**config.mk**
```make
export PLATFORM = asap7
export DESIGN_NAME = bin_to_bcd_seq_flat
export DESIGN_NICKNAME = d
export VERILOG_FILES = /design/src/rtl/bin_to_bcd_seq_pkg.sv /design/src/rtl/bin_to_bcd_seq_if.sv /design/src/rtl/bin_to_bcd_seq_adjust.sv /design/src/rtl/bin_to_bcd_seq.sv /design/src/flat_wrapper.sv
export SDC_FILE = /design/constraint.sdc
export NUM_CORES = 1
export LEC_CHECK = 0
export BUFFER_PORTS_ARGS = -buffer_cell BUFx3_ASAP7_75t_R
export CAP_MARGIN = 10
export CORE_MARGIN = 2
export CORE_UTILIZATION = 64
export CORNER = WC
export DETAILED_ROUTE_END_ITERATION = 8
export PLACE_DENSITY = 0.95
export SLEW_MARGIN = 30
export SYNTH_ARGS = -nofsm -noshare
export SYNTH_HDL_FRONTEND = slang
export SYNTH_HIERARCHICAL = 1
export SYNTH_MINIMUM_KEEP_SIZE = 0
export SYNTH_SLANG_ARGS = --single-unit
```
**constraint.sdc**
```tcl
# times in ps, capacitances in fF
create_clock -name clk -period 1350 [get_ports clk]
set_input_delay 135 -clock clk [delete_from_list [all_inputs] [get_ports clk]]
set_output_delay 135 -clock clk [all_outputs]
set_load 10 [all_outputs]
```
**src/rtl/bin_to_bcd_seq_pkg.sv**
```systemverilog
// bin_to_bcd_pkg: shared types and constants for the sequential binary-to-BCD
// converter (bin_to_bcd_seq) and its per-digit adjust cell.
//   state_t         : converter FSM states
//   BCD_ADJ_*       : double-dabble add-3 rule (digit >= 5 -> digit + 3)
//   DATA_W_DEF/DIGITS_DEF : default binary width / BCD digit count
package bin_to_bcd_pkg;

  localparam int DATA_W_DEF = 32;
  localparam int DIGITS_DEF = 10;  // 10^10 > 2^32

  typedef enum logic [1:0] {
    ST_IDLE  = 2'd0,
    ST_SHIFT = 2'd1,
    ST_DONE  = 2'd2
  } state_t;

  localparam logic [3:0] BCD_ADJ_THRESH = 4'd5;
  localparam logic [3:0] BCD_ADJ_ADD    = 4'd3;

endpackage

```
**src/rtl/bin_to_bcd_seq_if.sv**
```systemverilog
// bin_to_bcd_seq_if: valid/ready bus around the BCD converter.
//   in_data/in_valid/in_ready     : binary value from upstream (Fibonacci source)
//   bcd_out/out_valid/out_ready   : packed BCD toward the display driver
//   digit_blank                   : leading-zero mask (only with BIN_TO_BCD_BLANK_EN)
// Modports:
//   master : the side that supplies data and consumes results (upstream + display)
//   slave  : the converter itself
interface bin_to_bcd_seq_if
  import bin_to_bcd_pkg::*;
#(
  parameter int DATA_W = DATA_W_DEF,
  parameter int DIGITS = DIGITS_DEF
);

  logic [DATA_W-1:0]   in_data;
  logic                in_valid;
  logic                in_ready;
  logic [4*DIGITS-1:0] bcd_out;
  logic                out_valid;
  logic                out_ready;
`ifdef BIN_TO_BCD_BLANK_EN
  logic [DIGITS-1:0]   digit_blank;
`endif

  modport master (
    output in_data, in_valid, out_ready,
    input  in_ready, bcd_out, out_valid
`ifdef BIN_TO_BCD_BLANK_EN
    , input digit_blank
`endif
  );

  modport slave (
    input  in_data, in_valid, out_ready,
    output in_ready, bcd_out, out_valid
`ifdef BIN_TO_BCD_BLANK_EN
    , output digit_blank
`endif
  );

endinterface

```
**src/rtl/bin_to_bcd_seq_adjust.sv**
```systemverilog
// bcd_digit_adjust: combinational double-dabble correction for one BCD digit.
//   i_digit : 4-bit working digit
//   o_digit : i_digit + 3 when i_digit >= 5, else i_digit (no carry out)
module bcd_digit_adjust
  import bin_to_bcd_pkg::*;
(
  input  logic [3:0] i_digit,
  output logic [3:0] o_digit
);

  assign o_digit = (i_digit >= BCD_ADJ_THRESH) ? (i_digit + BCD_ADJ_ADD) : i_digit;

endmodule

```
**src/rtl/bin_to_bcd_seq.sv**
```systemverilog
// bin_to_bcd_seq: sequential double-dabble binary-to-BCD converter.
// One add-3/shift iteration per clock; a result appears DATA_W edges after
// the accepting edge and is held until the downstream handshake.
// Ports:
//   clk   : rising-edge clock
//   reset : asynchronous active-high reset
//   bus   : bin_to_bcd_seq_if.slave (input handshake, BCD output handshake)
// Optional feature macro: BIN_TO_BCD_BLANK_EN adds the registered digit_blank
// leading-zero mask on the bus.
module bin_to_bcd_seq
  import bin_to_bcd_pkg::*;
#(
  parameter int DATA_W = DATA_W_DEF,
  parameter int DIGITS = DIGITS_DEF
)(
  input  logic              clk,
  input  logic              reset,
  bin_to_bcd_seq_if.slave   bus
);

  localparam int BCD_W = 4 * DIGITS;
  localparam int CNT_W = $clog2(DATA_W);
  localparam logic [CNT_W-1:0] CNT_LAST = CNT_W'(DATA_W - 1);

  state_t              r_state, w_state_nxt;
  logic [DATA_W-1:0]   r_bin;
  logic [BCD_W-1:0]    r_bcd_work;
  logic [CNT_W-1:0]    r_cnt;
  logic [BCD_W-1:0]    r_bcd_out;

  logic                w_load, w_shift, w_done;
  logic                w_in_ready, w_out_valid;
  logic [BCD_W-1:0]    w_adj;
  logic [BCD_W+DATA_W-1:0] w_work_nxt;
  logic [BCD_W-1:0]    w_bcd_nxt;
  logic [DATA_W-1:0]   w_bin_nxt;

  // add-3 on every digit, then shift the joined {bcd, bin} left by one
  genvar g;
  generate
    for (g = 0; g < DIGITS; g++) begin : g_adj
      bcd_digit_adjust u_adj (
        .i_digit (r_bcd_work[4*g +: 4]),
        .o_digit (w_adj[4*g +: 4])
      );
    end
  endgenerate

  assign w_work_nxt = {w_adj, r_bin} << 1;
  assign w_bcd_nxt  = w_work_nxt[BCD_W+DATA_W-1 -: BCD_W];
  assign w_bin_nxt  = w_work_nxt[DATA_W-1:0];

  // FSM state register
  always_ff @(posedge clk or posedge reset) begin
    if (reset) r_state <= ST_IDLE;
    else       r_state <= w_state_nxt;
  end

  // FSM next state / control
  always_comb begin
    w_state_nxt = r_state;
    w_load      = 1'b0;
    w_shift     = 1'b0;
    w_done      = 1'b0;
    w_in_ready  = 1'b0;
    w_out_valid = 1'b0;
    unique case (r_state)
      ST_IDLE: begin
        w_in_ready = 1'b1;
        if (bus.in_valid) begin
          w_load      = 1'b1;
          w_state_nxt = ST_SHIFT;
        end
      end
      ST_SHIFT: begin
        w_shift = 1'b1;
        if (r_cnt == CNT_LAST) begin
          w_done      = 1'b1;
          w_state_nxt = ST_DONE;
        end
      end
      ST_DONE: begin
        w_out_valid = 1'b1;
        if (bus.out_ready) w_state_nxt = ST_IDLE;
      end
      default: w_state_nxt = ST_IDLE;
    endcase
  end

  // datapath
  always_ff @(posedge clk or posedge reset) begin
    if (reset) begin
      r_bin      <= '0;
      r_bcd_work <= '0;
      r_cnt      <= '0;
      r_bcd_out  <= '0;
    end else begin
      if (w_load) begin
        r_bin      <= bus.in_data;
        r_bcd_work <= '0;
        r_cnt      <= '0;
      end else if (w_shift) begin
        r_bin      <= w_bin_nxt;
        r_bcd_work <= w_bcd_nxt;
        r_cnt      <= r_cnt + CNT_W'(1);
      end
      // the last shift result goes straight to the output register
      if (w_done) r_bcd_out <= w_bcd_nxt;
    end
  end

  assign bus.in_ready  = w_in_ready;
  assign bus.out_valid = w_out_valid;
  assign bus.bcd_out   = r_bcd_out;

`ifdef BIN_TO_BCD_BLANK_EN
  logic [DIGITS-1:0] r_blank, w_blank;

  // digit i blanks when it and every digit above it are zero; digit 0 never blanks
  always_comb begin
    logic zero_above;
    w_blank    = '0;
    zero_above = 1'b1;
    for (int i = DIGITS - 1; i >= 1; i--) begin
      zero_above = zero_above && (w_bcd_nxt[4*i +: 4] == 4'd0);
      w_blank[i] = zero_above;
    end
  end

  always_ff @(posedge clk or posedge reset) begin
    if (reset)       r_blank <= '0;
    else if (w_done) r_blank <= w_blank;
  end

  assign bus.digit_blank = r_blank;
`endif

endmodule

```
**src/flat_wrapper.sv**
```systemverilog
// flat-port wrapper written by rule: the top's interface ports become plain ports
module bin_to_bcd_seq_flat import bin_to_bcd_pkg::*;
#(
  parameter int DATA_W = DATA_W_DEF,
  parameter int DIGITS = DIGITS_DEF
)
  (clk, reset, bus_in_data, bus_in_valid, bus_out_ready, bus_in_ready, bus_bcd_out, bus_out_valid);
  bin_to_bcd_seq_if #(.DATA_W(DATA_W), .DIGITS(DIGITS)) bus_i ();
  input  logic clk;
  input  logic reset;
  input wire logic [$bits(bus_i.in_data)-1:0] bus_in_data;
  input wire logic [$bits(bus_i.in_valid)-1:0] bus_in_valid;
  input wire logic [$bits(bus_i.out_ready)-1:0] bus_out_ready;
  output wire logic [$bits(bus_i.in_ready)-1:0] bus_in_ready;
  output wire logic [$bits(bus_i.bcd_out)-1:0] bus_bcd_out;
  output wire logic [$bits(bus_i.out_valid)-1:0] bus_out_valid;
  assign bus_i.in_data = bus_in_data;
  assign bus_i.in_valid = bus_in_valid;
  assign bus_i.out_ready = bus_out_ready;
  assign bus_in_ready = bus_i.in_ready;
  assign bus_bcd_out = bus_i.bcd_out;
  assign bus_out_valid = bus_i.out_valid;
  bin_to_bcd_seq #(.DATA_W(DATA_W), .DIGITS(DIGITS)) u_core (.clk(clk), .reset(reset), .bus(bus_i));
endmodule
```
**asap7_excerpts/config.mk**
```make
# From asap7/config.mk (excerpt)
# The design's config.mk overrides what is set with ?=.
export DONT_USE_CELLS          = *x1p*_ASAP7* *xp*_ASAP7*
export DONT_USE_CELLS          += SDF* ICG*
export PLACE_DENSITY ?= 0.60
export MIN_ROUTING_LAYER       ?= M2
export MIN_CLK_ROUTING_LAYER   ?= M4
export MAX_ROUTING_LAYER       ?= M7
```
**asap7_excerpts/tech.lef**
```lef
# From asap7/lef/asap7_tech_1x_201209.lef (excerpt)
LAYER M2
  TYPE ROUTING ;
  DIRECTION HORIZONTAL ;
  WIDTH 0.018 ;
  PITCH 0.045 0.036 ;
END M2
LAYER M3
  TYPE ROUTING ;
  DIRECTION VERTICAL ;
  PITCH 0.036 ;
  WIDTH 0.018 ;
END M3
LAYER M4
  TYPE ROUTING ;
  DIRECTION HORIZONTAL ;
  PITCH 0.048 ;
  WIDTH 0.024 ;
END M4
LAYER M5
  TYPE ROUTING ;
  DIRECTION VERTICAL ;
  PITCH 0.048 ;
  WIDTH 0.024 ;
END M5
LAYER M6
  TYPE ROUTING ;
  DIRECTION HORIZONTAL ;
  PITCH 0.064 ;
  WIDTH 0.032 ;
END M6
LAYER M7
  TYPE ROUTING ;
  DIRECTION VERTICAL ;
  PITCH 0.064 ;
  WIDTH 0.032 ;
  TYPE ROUTING ;
  DIRECTION VERTICAL ;
END M7
# From asap7/lef/asap7sc7p5t_28_R_1x_220121a.lef (excerpt)
SITE asap7sc7p5t
  CLASS CORE ;
  SIZE 0.054 BY 0.270 ;
END asap7sc7p5t
```
**asap7_excerpts/setRC.tcl**
```tcl
# From asap7/setRC.tcl (excerpt)
# Resistance in kohm and capacitance in fF, per um of wire. Final timing uses extracted values instead.
set_layer_rc -layer M2 -resistance 4.62311E-02 -capacitance 1.84542E-01
set_layer_rc -layer M3 -resistance 3.63251E-02 -capacitance 1.53955E-01
set_layer_rc -layer M4 -resistance 2.03083E-02 -capacitance 1.89434E-01
set_layer_rc -layer M5 -resistance 1.93005E-02 -capacitance 1.71593E-01
set_layer_rc -layer M6 -resistance 1.18619E-02 -capacitance 1.76146E-01
set_layer_rc -layer M7 -resistance 1.25311E-02 -capacitance 1.47030E-01
set_wire_rc -signal -resistance 3.23151E-02 -capacitance 1.73323E-01
set_wire_rc -clock -resistance 5.13971E-02 -capacitance 1.44549E-01
```
**asap7_excerpts/cells.lib**
```liberty
/* Excerpt of the cell library that the flow read, with its values unchanged. Cells: for some kinds
   of gate, the type with the most total area after synthesis (run 1). It also covers part of the
   worst setup path after layout (run 1). Delay tables are given for some arcs of that path, cut to
   the rows and columns near its slews and loads. Further tables are examples, with their first few
   index points only. Units and nominal conditions, the same in each file, are given once.
   Everything else is left out. */
/* asap7/lib/NLDM/asap7sc7p5t_AO_RVT_SS_nldm_211120.lib.gz */
library (asap7sc7p5t_AO_RVT_SS_nldm_211120) {
  delay_model : table_lookup;
  capacitive_load_unit (1,ff);
  leakage_power_unit : "1pW";
  time_unit : "1ps";
  voltage_unit : "1V";
  nom_temperature : 100;
  nom_voltage : 0.63;
  operating_conditions (PVT_0P63V_100C) {
    process : 1;
    temperature : 100;
    voltage : 0.63;
  }
  cell (AO222x2_ASAP7_75t_R) {
    area : 0.17496;
    leakage_power () {
      value : 2685.17;
    }
    pin (Y) {
      direction : output;
      function : "(A1 * A2) + (B1 * B2) + (C1 * C2)";
    }
    pin (A1) {
      direction : input;
      capacitance : 0.505873;
    }
    pin (A2) {
      direction : input;
      capacitance : 0.476042;
    }
    pin (B1) {
      direction : input;
      capacitance : 0.502801;
    }
    pin (B2) {
      direction : input;
      capacitance : 0.460242;
    }
    pin (C1) {
      direction : input;
      capacitance : 0.547447;
    }
    pin (C2) {
      direction : input;
      capacitance : 0.504078;
    }
  }
}
/* asap7/lib/NLDM/asap7sc7p5t_INVBUF_RVT_SS_nldm_220122.lib.gz */
library (asap7sc7p5t_INVBUF_RVT_SS_nldm_211120) {
  lu_table_template (delay_template_7x7_x1) {
    variable_1 : input_net_transition;
    variable_2 : total_output_net_capacitance;
  }
  cell (BUFx16f_ASAP7_75t_R) {
    area : 0.32076;
    pin (Y) {
      direction : output;
      function : "A";
      timing () {
        related_pin : "A";
        timing_sense : positive_unate;
        timing_type : combinational;
        cell_fall (delay_template_7x7_x1) {
          index_1 ("40, 80, 160, 320");
          index_2 ("11.52, 23.04, 46.08");
          values ( \
            "42.7146, 47.7892, 56.3024", \
            "54.4436, 59.7901, 68.4995", \
            "70.2615, 75.8695, 85.0969", \
            "90.4388, 96.9205, 106.9" \
          );
        }
      }
    }
    pin (A) {
      direction : input;
      capacitance : 2.1762;
    }
  }
  cell (BUFx2_ASAP7_75t_R) {
    area : 0.0729;
    pin (Y) {
      direction : output;
      function : "A";
      timing () {
        related_pin : "A";
        timing_sense : positive_unate;
        timing_type : combinational;
        cell_rise (delay_template_7x7_x1) {
          index_1 ("20, 40, 80");
          index_2 ("5.76, 11.52, 23.04");
          values ( \
            "44.8399, 63.53, 100.531", \
            "51.6744, 70.2806, 107.291", \
            "62.1418, 80.8792, 117.768" \
          );
        }
      }
    }
    pin (A) {
      direction : input;
      capacitance : 0.5065;
    }
  }
  cell (BUFx3_ASAP7_75t_R) {
    area : 0.08748;
    pin (Y) {
      direction : output;
      function : "A";
      timing () {
        related_pin : "A";
        timing_sense : positive_unate;
        timing_type : combinational;
        cell_fall (delay_template_7x7_x1) {
          index_1 ("20, 40, 80");
          index_2 ("2.88, 5.76, 11.52");
          values ( \
            "33.4763, 39.1304, 49.1311", \
            "40.4033, 46.0787, 56.0753", \
            "51.3206, 57.2445, 67.4644" \
          );
        }
      }
    }
    pin (A) {
      direction : input;
      capacitance : 0.587707;
    }
  }
  cell (INVx1_ASAP7_75t_R) {
    area : 0.04374;
    leakage_power () {
      value : 707.158;
    }
    pin (Y) {
      direction : output;
      function : "!A";
    }
    pin (A) {
      direction : input;
      capacitance : 0.578766;
    }
  }
  cell (INVx4_ASAP7_75t_R) {
    area : 0.08748;
    pin (Y) {
      direction : output;
      function : "!A";
      timing () {
        related_pin : "A";
        timing_sense : negative_unate;
        timing_type : combinational;
        cell_fall (delay_template_7x7_x1) {
          index_1 ("160, 320");
          index_2 ("5.76, 11.52, 23.04");
          values ( \
            "42.3885, 59.3723, 84.2743", \
            "57.6585, 81.3109, 115.935" \
          );
        }
      }
    }
    pin (A) {
      direction : input;
      capacitance : 2.17094;
    }
  }
}
/* asap7/lib/NLDM/asap7sc7p5t_OA_RVT_SS_nldm_211120.lib.gz */
library (asap7sc7p5t_OA_RVT_SS_nldm_211120) {
  cell (OA21x2_ASAP7_75t_R) {
    area : 0.10206;
    leakage_power () {
      value : 2495.68;
    }
    pin (Y) {
      direction : output;
      function : "(A1 * B) + (A2 * B)";
    }
    pin (A1) {
      direction : input;
      capacitance : 0.513005;
    }
    pin (A2) {
      direction : input;
      capacitance : 0.542924;
    }
    pin (B) {
      direction : input;
      capacitance : 0.531608;
    }
  }
}
/* asap7/lib/NLDM/asap7sc7p5t_SEQ_RVT_SS_nldm_220123.lib */
library (asap7sc7p5t_SEQ_RVT_SS_nldm_220123) {
  lu_table_template (delay_template_7x7) {
    variable_1 : input_net_transition;
    variable_2 : total_output_net_capacitance;
  }
  power_lut_template (passive_power_template_7x1) {
    variable_1 : input_transition_time;
  }
  cell (DFFASRHQNx1_ASAP7_75t_R) {
    area : 0.37908;
    leakage_power () {
      value : 4004.39;
    }
    pin (QN) {
      direction : output;
      function : "IQN";
      timing () {
        related_pin : "CLK";
        timing_sense : non_unate;
        timing_type : rising_edge;
        cell_rise (delay_template_7x7) {
          index_1 ("10, 20");
          index_2 ("0.72, 1.44");
          values ( \
            "77.2531, 85.3986", \
            "80.9714, 89.1247" \
          );
        }
      }
    }
    pin (CLK) {
      direction : input;
      capacitance : 0.433982;
      internal_power () {
        when : "(!D * !RESETN * !SETN * !QN)";
        rise_power (passive_power_template_7x1) {
          index_1 ("5, 10, 20");
          values ( \
            "0.212268, 0.210696, 0.208206" \
          );
        }
      }
    }
    pin (D) {
      direction : input;
      capacitance : 0.527811;
    }
    pin (RESETN) {
      direction : input;
      capacitance : 0.704025;
    }
    pin (SETN) {
      direction : input;
      capacitance : 1.02641;
    }
    ff (IQN,IQNN) {
      clear : "!SETN";
      clocked_on : "CLK";
      next_state : "!D";
      preset : "!RESETN";
    }
  }
}
/* asap7/lib/NLDM/asap7sc7p5t_SIMPLE_RVT_SS_nldm_211120.lib.gz */
library (asap7sc7p5t_SIMPLE_RVT_SS_nldm_211120) {
  lu_table_template (delay_template_7x7_x1) {
    variable_1 : input_net_transition;
    variable_2 : total_output_net_capacitance;
  }
  cell (AND2x2_ASAP7_75t_R) {
    area : 0.08748;
    pin (Y) {
      direction : output;
      function : "(A * B)";
      timing () {
        related_pin : "A";
        timing_sense : positive_unate;
        timing_type : combinational;
        cell_fall (delay_template_7x7_x1) {
          index_1 ("20, 40");
          index_2 ("1.44, 2.88, 5.76");
          values ( \
            "34.9035, 39.6551, 47.6741", \
            "42.3114, 47.0452, 55.0957" \
          );
        }
      }
    }
    pin (A) {
      direction : input;
      capacitance : 0.447496;
    }
    pin (B) {
      direction : input;
      capacitance : 0.490388;
    }
  }
}
```
======== Yosys cells after proc, flatten, opt, wreduce, memory -nomap -nowiden ========
Cells that the tools add are included.
Widths: inputs -> output; s select.
word-level totals
  RAM bits ................................ 0
  register bits ........................... 119
  input bits .............................. 36
  latch bits .............................. 0
  ROM bits ................................ 0
  output and inout port bits .............. 42
  memories kept ........................... 0
cells by class
  bitwise gates (word level) .............. 0
  div/mod/pow operators ................... 0
  eq/ne operators ......................... 6
  shift operators ......................... 0
  muxes and demuxes ....................... 27
  add/sub/neg operators ................... 11
  order comparisons ....................... 10
  reduce and logical (&&, ||, !) cells .... 3
  multipliers ............................. 0
operator list
  kind                 count
  $mux 40              2
  $mux 32              2
  $ge 4x3->1 const B   10
  $add 4x2->4 const B  9
  $mux 4               9
  $mux 5               2
  $mux 1               7
  $mux 2               3
  $pmux 2 s3           1
  $add 5x1->5 const B  1
  $eq 5x5->1 const B   1
  $ne 2x2->1 const B   2
  $add 3x2->3 const B  1
  $mux 3               1
  $reduce_and 3->1     1
  $eq 2x1->1 const B   1
  $eq 2x2->1 const B   1
  $logic_not 2->1      1
  $ne 2x1->1 const B   1
  $reduce_bool 2->1    1

======== Depth between registers and ports, before layout ========
Gate-level depths: netlist (run 1).
  word-level depth ........................ 4
  gate-level depth with buffers ........... 6
  gate-level depth less buffers ........... 6

======== Hierarchy ========
The synthesis (run 1) kept the hierarchy.
by module, submodules not included
  module            times used  area an instance (µm²)  cells each
  bin_to_bcd_seq    1           81.633                  511
  bcd_digit_adjust  10          1.283                   13

======== Least setup slack after synthesis (run 1) ========
No wires, ideal clock.
  path type ............................... register to output
  start ................................... register u_core.r_state[0]
  end ..................................... output bus_in_ready
  cell stages (with the launch flop) ...... 5
  data required time ...................... 1215.0 ps
  data arrival time ....................... 308.6 ps
  path slack .............................. 906.4 ps
  cell sequence ........................... DFFASRHQNx1 BUFx3 BUFx2 BUFx2 AND2x2
on the way
  longest elaborated chain between the ends .. 2
ends and longest elaborated chain
  element                   RTL line              text
  start: declaration        bin_to_bcd_seq.sv:25  state_t r_state, w_state_nxt;
  start signal: assignment  bin_to_bcd_seq.sv:56  else r_state <= w_state_nxt;
  $logic_not 2->1           bin_to_bcd_seq.sv:67  unique case (r_state)
  $mux 1                    bin_to_bcd_seq.sv:67
  end: declaration          flat_wrapper.sv:14    output wire logic [$bits(bus_i.in_ready)-1:0] bus_in_ready;
No other way between the ends.

======== Worst setup path in the final report (run 1) ========
  start ................................... register u_core.r_state[1]
  end ..................................... output bus_out_valid
on the way
  longest elaborated chain between the ends .. 2
ends and longest elaborated chain
  element           RTL line              text
  $eq 2x2->1        bin_to_bcd_seq.sv:67
  $mux 1            bin_to_bcd_seq.sv:67
  end: declaration  flat_wrapper.sv:16    output wire logic [$bits(bus_i.out_valid)-1:0] bus_out_valid;
No other way between the ends.

======== Use of the excerpt's cells after synthesis (run 1) ========
instances and area
  cell type                      count  total area (µm²)
  DFFASRHQNx1                    119    45.111
  OA21x2                         78     7.961
  INVx1                          129    5.642
  AO222x2                        31     5.424
  BUFx2                          46     3.353
  BUFx3                          6      0.525
  AND2x2                         3      0.262
  types not in the excerpt (25)  229    26.186
  all cells                      641    94.464

======== Cell delays on the worst setup path of the routed design (run 1) ========
Extracted parasitics: loads include the wires, and delays are computed at the effective capacitance, not at the whole load.
start of the path
  path type ............................... register to output
  clock arrival at the launching flip-flop .. 121.8 ps
arc by arc
  cell type    timing arc  edge in and out  input wire delay (ps)  input slew (ps)  output load (fF)  arc delay (ps)  arrival at the output (ps)
  DFFASRHQNx1  CLK -> QN   rise -> rise     0.0                    19.9             0.52              78.7            200.5
  BUFx2        A -> Y      rise -> rise     0.0                    26.0             20.62             92.3            292.8
  INVx4        A -> Y      rise -> fall     3.6                    161.6            22.25             78.3            374.7
  BUFx16f      A -> Y      fall -> fall     1.1                    107.3            23.75             63.0            438.8
  AND2x2       A -> Y      fall -> fall     7.3                    38.9             1.69              42.6            488.8
  BUFx3        A -> Y      fall -> fall     0.3                    23.0             10.22             47.3            536.4
at the end point
  data arrival time ....................... 537.4 ps
  data required time ...................... 1215.0 ps
  path slack .............................. 677.6 ps

==> results of run 1 <==
## area by class of cell
| type | count | area (um2) | area share [%] |
|---|---|---|---|
| tie | 119 | 5.21 | 4.67 |
| clock inverter | 5 | 0.379 | 0.340 |
| clock buffer | 27 | 4.90 | 4.39 |
| sequential | 119 | 45.1 | 40.5 |
| multi-input combinational | 319 | 37.8 | 33.9 |
| inverter | 140 | 6.37 | 5.72 |
| timing repair buffer | 93 | 9.16 | 8.21 |
| tap | 88 | 2.57 | 2.30 |
## path summary, 6_finish.rpt
check,to,from,cells after the start,slack [ps]
worst min-delay path,u_core/r_bin[21],reset,2,29
min in group clk,u_core/r_bin[0],bus_in_data[0],2,42
worst min register to register,u_core/r_bcd_work[0],u_core/r_bin[31],1,87
worst max register to register,u_core/r_bcd_work[20],u_core/r_state[0],7,763
max in group asynchronous,u_core/r_bcd_work[5],reset,5,1096
worst max-delay path,bus_out_valid,u_core/r_state[1],5,678
## registers in the layout, summed over array words and instances, names as in the netlist
signal / count
u_core/r_bcd_work: 40
u_core/r_cnt: 5
u_core/r_state: 2
u_core/r_bin: 32
u_core/bus.bcd_out: 40
## cells in the final DEF, fill, tap and decap left out, types with 2 or more instances in the layout
| cell | instances |
|---|---|
| BUFx8 | 4 |
| XOR2x2 | 9 |
| BUFx3 | 78 |
| OAI21x1 | 11 |
| AOI21x1 | 10 |
| AO31x2 | 2 |
| OA31x2 | 2 |
| AO32x1 | 11 |
| AO222x2 | 31 |
| OR5x2 | 2 |
| AND2x2 | 3 |
| AO21x2 | 10 |
| OA211x2 | 20 |
| INVx3 | 4 |
| OAI22x1 | 29 |
| NOR2x1 | 33 |
| INVx2 | 11 |
| BUFx6f | 4 |
| INVx4 | 3 |
| OA21x2 | 78 |
| BUFx2 | 9 |
| AO21x1 | 17 |
| DFFASRHQNx1 | 119 |
| BUFx10 | 19 |
| TIEHIx1 | 119 |
| BUFx16f | 3 |
| OR5x1 | 39 |
| AND5x1 | 3 |
| INVx1 | 127 |
| AND3x1 | 3 |
## critical path: cells and delay by family, from the launching register on
kind | cells | cell delay [ps]
buf+inv | 4 | 281
flops | 1 | 79
simple gates | 1 | 43
## where the power goes
group / internal [W] / switching (W)
Clock: 0.0000587 / 0.0000327
Sequential: 0.000129 / 0.0000174
Combinational: 0.000119 / 0.000161
## layer usage
metal / routed length (um) / vias to the layer above / GRT usage (%)
M1: - / 2477 / -
M2: 571 / 3764 / 18.8
M3: 1070 / 663 / 19.7
M4: 270 / 83 / 3.32
M5: 70 / 0 / 2.97
M6: 0 / 0 / 0
M7: 0 / - / 0
## stage by stage
stage          hold slack (ps)  cells  area [um2]  power, W  utilization [%]
6_report                  29.4    910         111  0.000519             77.9
5_1_grt                   26.7    910         111  0.000534             77.9
4_1_cts                   28.9    906         111  0.000516             77.3
3_5_place_dp              87.3    874         105  0.000424             73.6
3_3_place_gp              83.9    870         104  0.000414             73.0
2_1_floorplan             79.9    757        99.4  0.000394                -
==> impl_metrics.toml, run 1 <==
[run_status]
status = "complete, no violations"

[worst_hold_path]
hp-class = "in2async"

[floorplanning]
die_width_um = 16.1
die_h_um = 16.1
die_area_um2 = 260
initial_core_util_pct = 65.9
row_count = 44
core_um2 = 143
pin_count = 78

[clock_network]
cts_hold_buf = 0
numCtsBuffers = 17
cts_setup_buffers = 0
postCtsResizedCells = 0
clk_pin_slew_worst_paths_ps = 22
clock_sink_count = 119
clockBufferDepth = 2
tritoncts = "built"
htreeDepth = 4
clk_latency_ps = 124
cts-root-buf = "BUFx4"

[grt]
grt_max_degree = 91
grt_pass1_wl_um = 3180
grt-ovfl-total = 0
grt_pass1_vias = 6424
grt.total_usage_pct = 9.21

[logic_synthesis]
syn_area_um2 = 94.2
yosysWarnings = 43
synth_area_per_cell_um2 = 0.147
synth_cells = 639

[setup_path]
endpoint_kind = "primary output"
crit_fanout = 27
start_kind = "register"
cp_slowest_cell = "BUFx2"
arrival_ps = 537
critical_path_class = "reg2out"
max_stage_delay_ps = 92
path_cells = "BUFx2, INVx4, BUFx16f, AND2x2, BUFx3"
worstPathRequired_ps = 1215

[sta]
slew-limit-headroom_pct = 10.1
setup_viol = 0
setup_ws_ps = 678
fin_setup_tns_ps = 0
worst_clock_skew_ps = 8.13
rsz0062_at_grt = "false"
period_needed_ps = 672
slew_viol_final = 0
hold_viol = 0
max_freq_ghz = 1.49
worst_pin_slew_ps = 288
period_share_pct = 49.8

[final_layout]
antenna_cells = 0
drive_gt1_share_pct = 36.4
area_growth_pct = 18.3
fillers = 536
nets = 845

[place]
dpl.hpwl_um = 1330
gp_congestion = 0.544
preCtsSetupSlack_ps = 767
numPortBuffers = 77

[routing]
wirelength_um = 1980
wire_per_inst_um = 2.18
drtAntennaViolNets = 0
drt-initial-drc-count = 280
dr.pass1.iters = 4
vias = 6987
drc = 0
via_per_inst = 7.68

[pwr]
powerDensity_nw_per_um2 = 4660
leakage_nw = 1100
ir_drop_mv = 1.40

[run]
cap_violations = 0
Power figures use the tool's default switching activity.
==> run 2, diff against run 1 <==
--- a/config.mk
+++ b/config.mk
@@ -8,10 +8,10 @@
 export BUFFER_PORTS_ARGS = -buffer_cell BUFx3_ASAP7_75t_R
 export CAP_MARGIN = 10
 export CORE_MARGIN = 2
-export CORE_UTILIZATION = 64
+export CORE_UTILIZATION = 54
 export CORNER = WC
 export DETAILED_ROUTE_END_ITERATION = 8
-export PLACE_DENSITY = 0.95
+export PLACE_DENSITY = 0.9
 export SLEW_MARGIN = 30
 export SYNTH_ARGS = -nofsm -noshare
 export SYNTH_HDL_FRONTEND = slang
==> constraint.sdc (replaced) <==
# times in ps, capacitances in fF
create_clock -name clk -period 570 [get_ports clk]
set_input_delay 57 -clock clk [delete_from_list [all_inputs] [get_ports clk]]
set_output_delay 57 -clock clk [all_outputs]
set_load 10 [all_outputs]
==> impl_metrics.toml, run 2 (synthesis results as in run 1) <==
[run_status]
status = "complete, no violations"

[place]
preCtsSetupSlack_ps = 115
numPortBuffers = 77
post_dp_cell_area_um2 = 106
dpl.hpwl_um = 1300
gp_congestion = 0.571

[run]
cap_violations = 0

[final_layout]
drive_gt1_share_pct = 41.3
final_area_um2 = 117
fin_util_pct = 68.9
area_growth_pct = 24.5
layout.cells.most_common = "INVx1"
nets = 919
layout_common_cells = "INVx1 (128), DFFASRHQNx1 (119), TIEHIx1 (119)"
antenna_cells = 0

[sta]
setup_ws_ps = 33.1
slew-limit-headroom_pct = 34.7
whs_ps = 10.3
hold_viol = 0
worst_clock_skew_ps = 6.97
setup_viol = 0
period_share_pct = 94.2
max_freq_ghz = 1.86
period_needed_ps = 537
rsz0062_at_grt = "false"
slew_viol_final = 0
fin_setup_tns_ps = 0
worst_pin_slew_ps = 209

[grt]
grt_pass1_vias = 6473
grt_pass1_wl_um = 3160
grt.total_usage_pct = 7.89
grt_max_degree = 74
grt-ovfl-total = 0

[setup_path]
max_stage_delay_ps = 93
worstRegToRegCells = 4
path_cells = "BUFx5, BUFx16f, BUFx16f, AND2x2, BUFx3"
critical_path_class = "reg2out"
reg2reg_to = "u_core/bus.bcd_out[3]"
worstPathRequired_ps = 513
arrival_ps = 480
cp_slowest_cell = "DFFASRHQNx1"
crit_fanout = 34
endpoint_kind = "primary output"
rrSetupSlack_ps = 114
reg2reg_from = "u_core/r_state[0]"
crit_top_cell = "BUFx16f"
start_kind = "register"

[floorplanning]
die_width_um = 17.2
die_area_um2 = 296
row_count = 48
core_um2 = 170
pin_count = 78
die_h_um = 17.2
initial_core_util_pct = 55.4

[clock_network]
numCtsBuffers = 17
clockBufferDepth = 2
postCtsResizedCells = 0
cts_setup_buffers = 0
cts-root-buf = "BUFx4"
clk_pin_slew_worst_paths_ps = 20
htreeDepth = 4
clk_latency_ps = 122
clock_sink_count = 119
tritoncts = "built"

[routing]
dr.pass1.iters = 4
drtAntennaViolNets = 0
vias = 7197
wirelength_um = 2000
drc = 0
wire_per_inst_um = 2.02
drt-initial-drc-count = 199
via_per_inst = 7.28

[pwr]
ir_drop_mv = 3.31
powerDensity_nw_per_um2 = 10500
leakage_nw = 1180

[worst_hold_path]
hp-class = "in2async"
run 2: metal layers:
metal	vias up	wire length (um)	track usage (%)
M7	-	0	0
M3	592	1040	16.2
M5	0	57	1.81
M6	0	0	0
M1	2622	-	-
M2	3927	646	17.3
M4	56	256	3.16
run 2: final cells by class:
type / count / area, um2
Clock buffer: 28 / 4.97
Clock inverter: 1 / 0.0729
Fill cell: 803 / 52.8
Inverter: 140 / 6.37
Multi-Input combinational cell: 319 / 37.8
Sequential cell: 119 / 45.1
Tap cell: 96 / 2.80
Tie cell: 119 / 5.21
Timing Repair Buffer: 167 / 14.9
run 2: how the worst max path moves through the flow:
stage                           start  slack, ps  depth (start not counted)          endpoint
floorplan           u_core/r_state[0]        204                          4      bus_in_ready
global placement    u_core/r_state[0]        119                          4  u_core/r_bin[26]
detailed placement  u_core/r_state[0]        115                          4   u_core/r_bin[5]
CTS                 u_core/r_state[1]         53                          3     bus_out_valid
global route        u_core/r_state[0]         26                          5     bus_out_valid
finish              u_core/r_state[0]         33                          5     bus_out_valid
run 2: what timing repair did:
item	in CTS	in global routing
hold buffers	54	15
hold endpoints to repair	64	15
setup endpoints to repair	0	0
run 2: worst max-delay path, delay by kind of cell (launching register included):
family        cells  cell delay, ps
flops             1              93
simple gates      1              42
buf+inv           4             198
run 2: where the power goes:
| part | leakage, nW | internal [W] | switching [W] |
|---|---|---|---|
| clock network | 100 | 0.000138 | 0.0000733 |
| logic | 811 | 0.000297 | 0.000379 |
| registers | 265 | 0.000306 | 0.0000400 |
| total | 1180 | 0.000741 | 0.000493 |
run 2: per-stage QoR:
step                power (W)  cells
floorplan            0.000932    757
global placement     0.000986    883
detailed placement    0.00100    887
CTS                   0.00122    970
global route          0.00127    989
finish                0.00124    989
==> run 3, diff against run 2 <==
--- a/config.mk
+++ b/config.mk
@@ -7,11 +7,12 @@
 export LEC_CHECK = 0
 export BUFFER_PORTS_ARGS = -buffer_cell BUFx3_ASAP7_75t_R
 export CAP_MARGIN = 10
-export CORE_MARGIN = 2
-export CORE_UTILIZATION = 54
+export CORE_MARGIN = 1.2
+export CORE_UTILIZATION = 55
 export CORNER = WC
+export CTS_BUF_LIST = BUFx4_ASAP7_75t_R
 export DETAILED_ROUTE_END_ITERATION = 8
-export PLACE_DENSITY = 0.9
+export PLACE_DENSITY = 0.91
 export SLEW_MARGIN = 30
 export SYNTH_ARGS = -nofsm -noshare
 export SYNTH_HDL_FRONTEND = slang
==> impl_metrics.toml, run 3 (synthesis results as in run 1) <==
[run_status]
status = "complete, no violations"

[sta]
worst_pin_slew_ps = 225
worst_clock_skew_ps = 9.64
period_needed_ps = 501
max_freq_ghz = 2.00
fin_setup_tns_ps = 0
slew-limit-headroom_pct = 29.7
hold_viol = 0
slew_viol_final = 0
period_share_pct = 87.8
setup_viol = 0
rsz0062_at_grt = "false"

[pwr]
switching_power_w = 0.000501
internal_power_w = 0.000643
p_sw_share_pct = 43.7
ir_drop_mv = 2.82
powerDensity_nw_per_um2 = 10100
combPwrFrac_pct = 57.6
total_power_w = 0.00115
clock_power_share_pct = 12.3
leakage_nw = 1070
p_seq_share_pct = 30.1

[grt]
grt-ovfl-total = 0
grt_pass1_vias = 6308
grt.total_usage_pct = 9.34
grt_max_degree = 46
grt_pass1_wl_um = 2990

[setup_path]
crit_fanout = 43
endpoint_kind = "primary output"
path_cells = "BUFx3, AND2x2, BUFx3"
crit_top_cell = "BUFx3"
arrival_ps = 444
cp_slowest_cell = "DFFASRHQNx1"
worstPathRequired_ps = 513
start_kind = "register"
critical_path_class = "reg2out"
max_stage_delay_ps = 104

[routing]
wire_per_inst_um = 1.91
vias = 7104
via_per_inst = 7.29
drt-initial-drc-count = 306
dr.pass1.iters = 4
wirelength_um = 1860
drtAntennaViolNets = 0
drc = 0

[clock_network]
cts_setup_buffers = 0
clockBufferDepth = 2
numCtsBuffers = 17
cts-root-buf = "BUFx4"
clk_pin_slew_worst_paths_ps = 38
clock_sink_count = 119
htreeDepth = 4
postCtsResizedCells = 0
cts_hold_buf = 37
clk_latency_ps = 113
tritoncts = "built"

[final_layout]
layout.cells.most_common = "INVx1"
fin_util_pct = 69.0
fillers = 769
layout_common_cells = "INVx1 (128), DFFASRHQNx1 (119), TIEHIx1 (119)"
antenna_cells = 0
area_growth_pct = 20.9
layout.cells.non_filler = 975
nets = 904
drive_gt1_share_pct = 40.5

[place]
numPortBuffers = 77
gp_congestion = 0.551
dpl.hpwl_um = 1210
post-place-cells = 885

[worst_hold_path]
hp-class = "in2reg"

[floorplanning]
row_count = 47
core_um2 = 165
die_area_um2 = 240
die_h_um = 15.5
pin_count = 78
initial_core_util_pct = 57.0
die_width_um = 15.5

[run]
cap_violations = 0
## run 3: cell count changes in the layout (fill, tap and decap cells not counted), sizes merged
cell	previous run	this run
BUF	195	169
CKINVDC	0	3
INV	141	152
## run 3: critical path, delay by kind of cell, from the launching register on
family | cells | cell delay (ps)
buffers and inverters | 2 | 152
flip-flops | 1 | 104
AND/OR/NAND/NOR | 1 | 66
## run 3: path summary, 6_finish.rpt
| check | slack [ps] | depth (start not counted) | startpoint | end |
|---|---|---|---|---|
| max in group asynchronous | 362 | 7 | reset | u_core/r_bcd_work[26] |
| hold reg to reg | 86 | 1 | u_core/r_bin[31] | u_core/r_bcd_work[0] |
| hold / removal | 8 | 3 | bus_in_data[17] | u_core/r_bin[17] |
| min in group asynchronous | 35 | 5 | reset | u_core/r_bin[15] |
| setup / recovery | 69 | 3 | u_core/r_state[0] | bus_out_valid |
| setup reg to reg | 92 | 4 | u_core/r_state[1] | u_core/bus.bcd_out[19] |
## run 3: stage by stage
| stage | area (um2) | worst slack, ps | hold slack (ps) |
|---|---|---|---|
| after global routing | 114 | 45.2 | 0.839 |
| after floorplan | 99.4 | 204 | 67.6 |
| after global placement | 105 | 113 | 84.5 |
| final | 114 | 69.3 | 7.55 |
| after CTS | 112 | 62.8 | 3.03 |
| after detailed placement | 106 | 104 | 78.2 |
## run 3: power by group through the flow
stage	clock (W)	sequential (W)	combinational [W]
floorplan	0	0.000343	0.000588
global placement	0	0.000348	0.000638
detailed placement	0	0.000348	0.000650
CTS	0.000141	0.000344	0.000654
global route	0.000148	0.000348	0.000687
finish	0.000141	0.000344	0.000660
## run 3: cell type report
class | count | area [um2] | share of cell area [%]
Clock buffer | 17 | 1.74 | 1.52
Clock inverter | 15 | 2.10 | 1.84
Inverter | 140 | 6.37 | 5.59
Multi-Input combinational cell | 319 | 37.8 | 33.2
Sequential cell | 119 | 45.1 | 39.6
Tap cell | 94 | 2.74 | 2.41
Tie cell | 119 | 5.21 | 4.57
Timing Repair Buffer | 152 | 12.9 | 11.3
## run 3: per-layer routing
layer | wire length (um) | GRT usage (%)
M4 | 214 | 2.99
M7 | 0 | 0
M3 | 972 | 19.3
M2 | 618 | 20.7
M5 | 58 | 2.62
M6 | 0 | 0
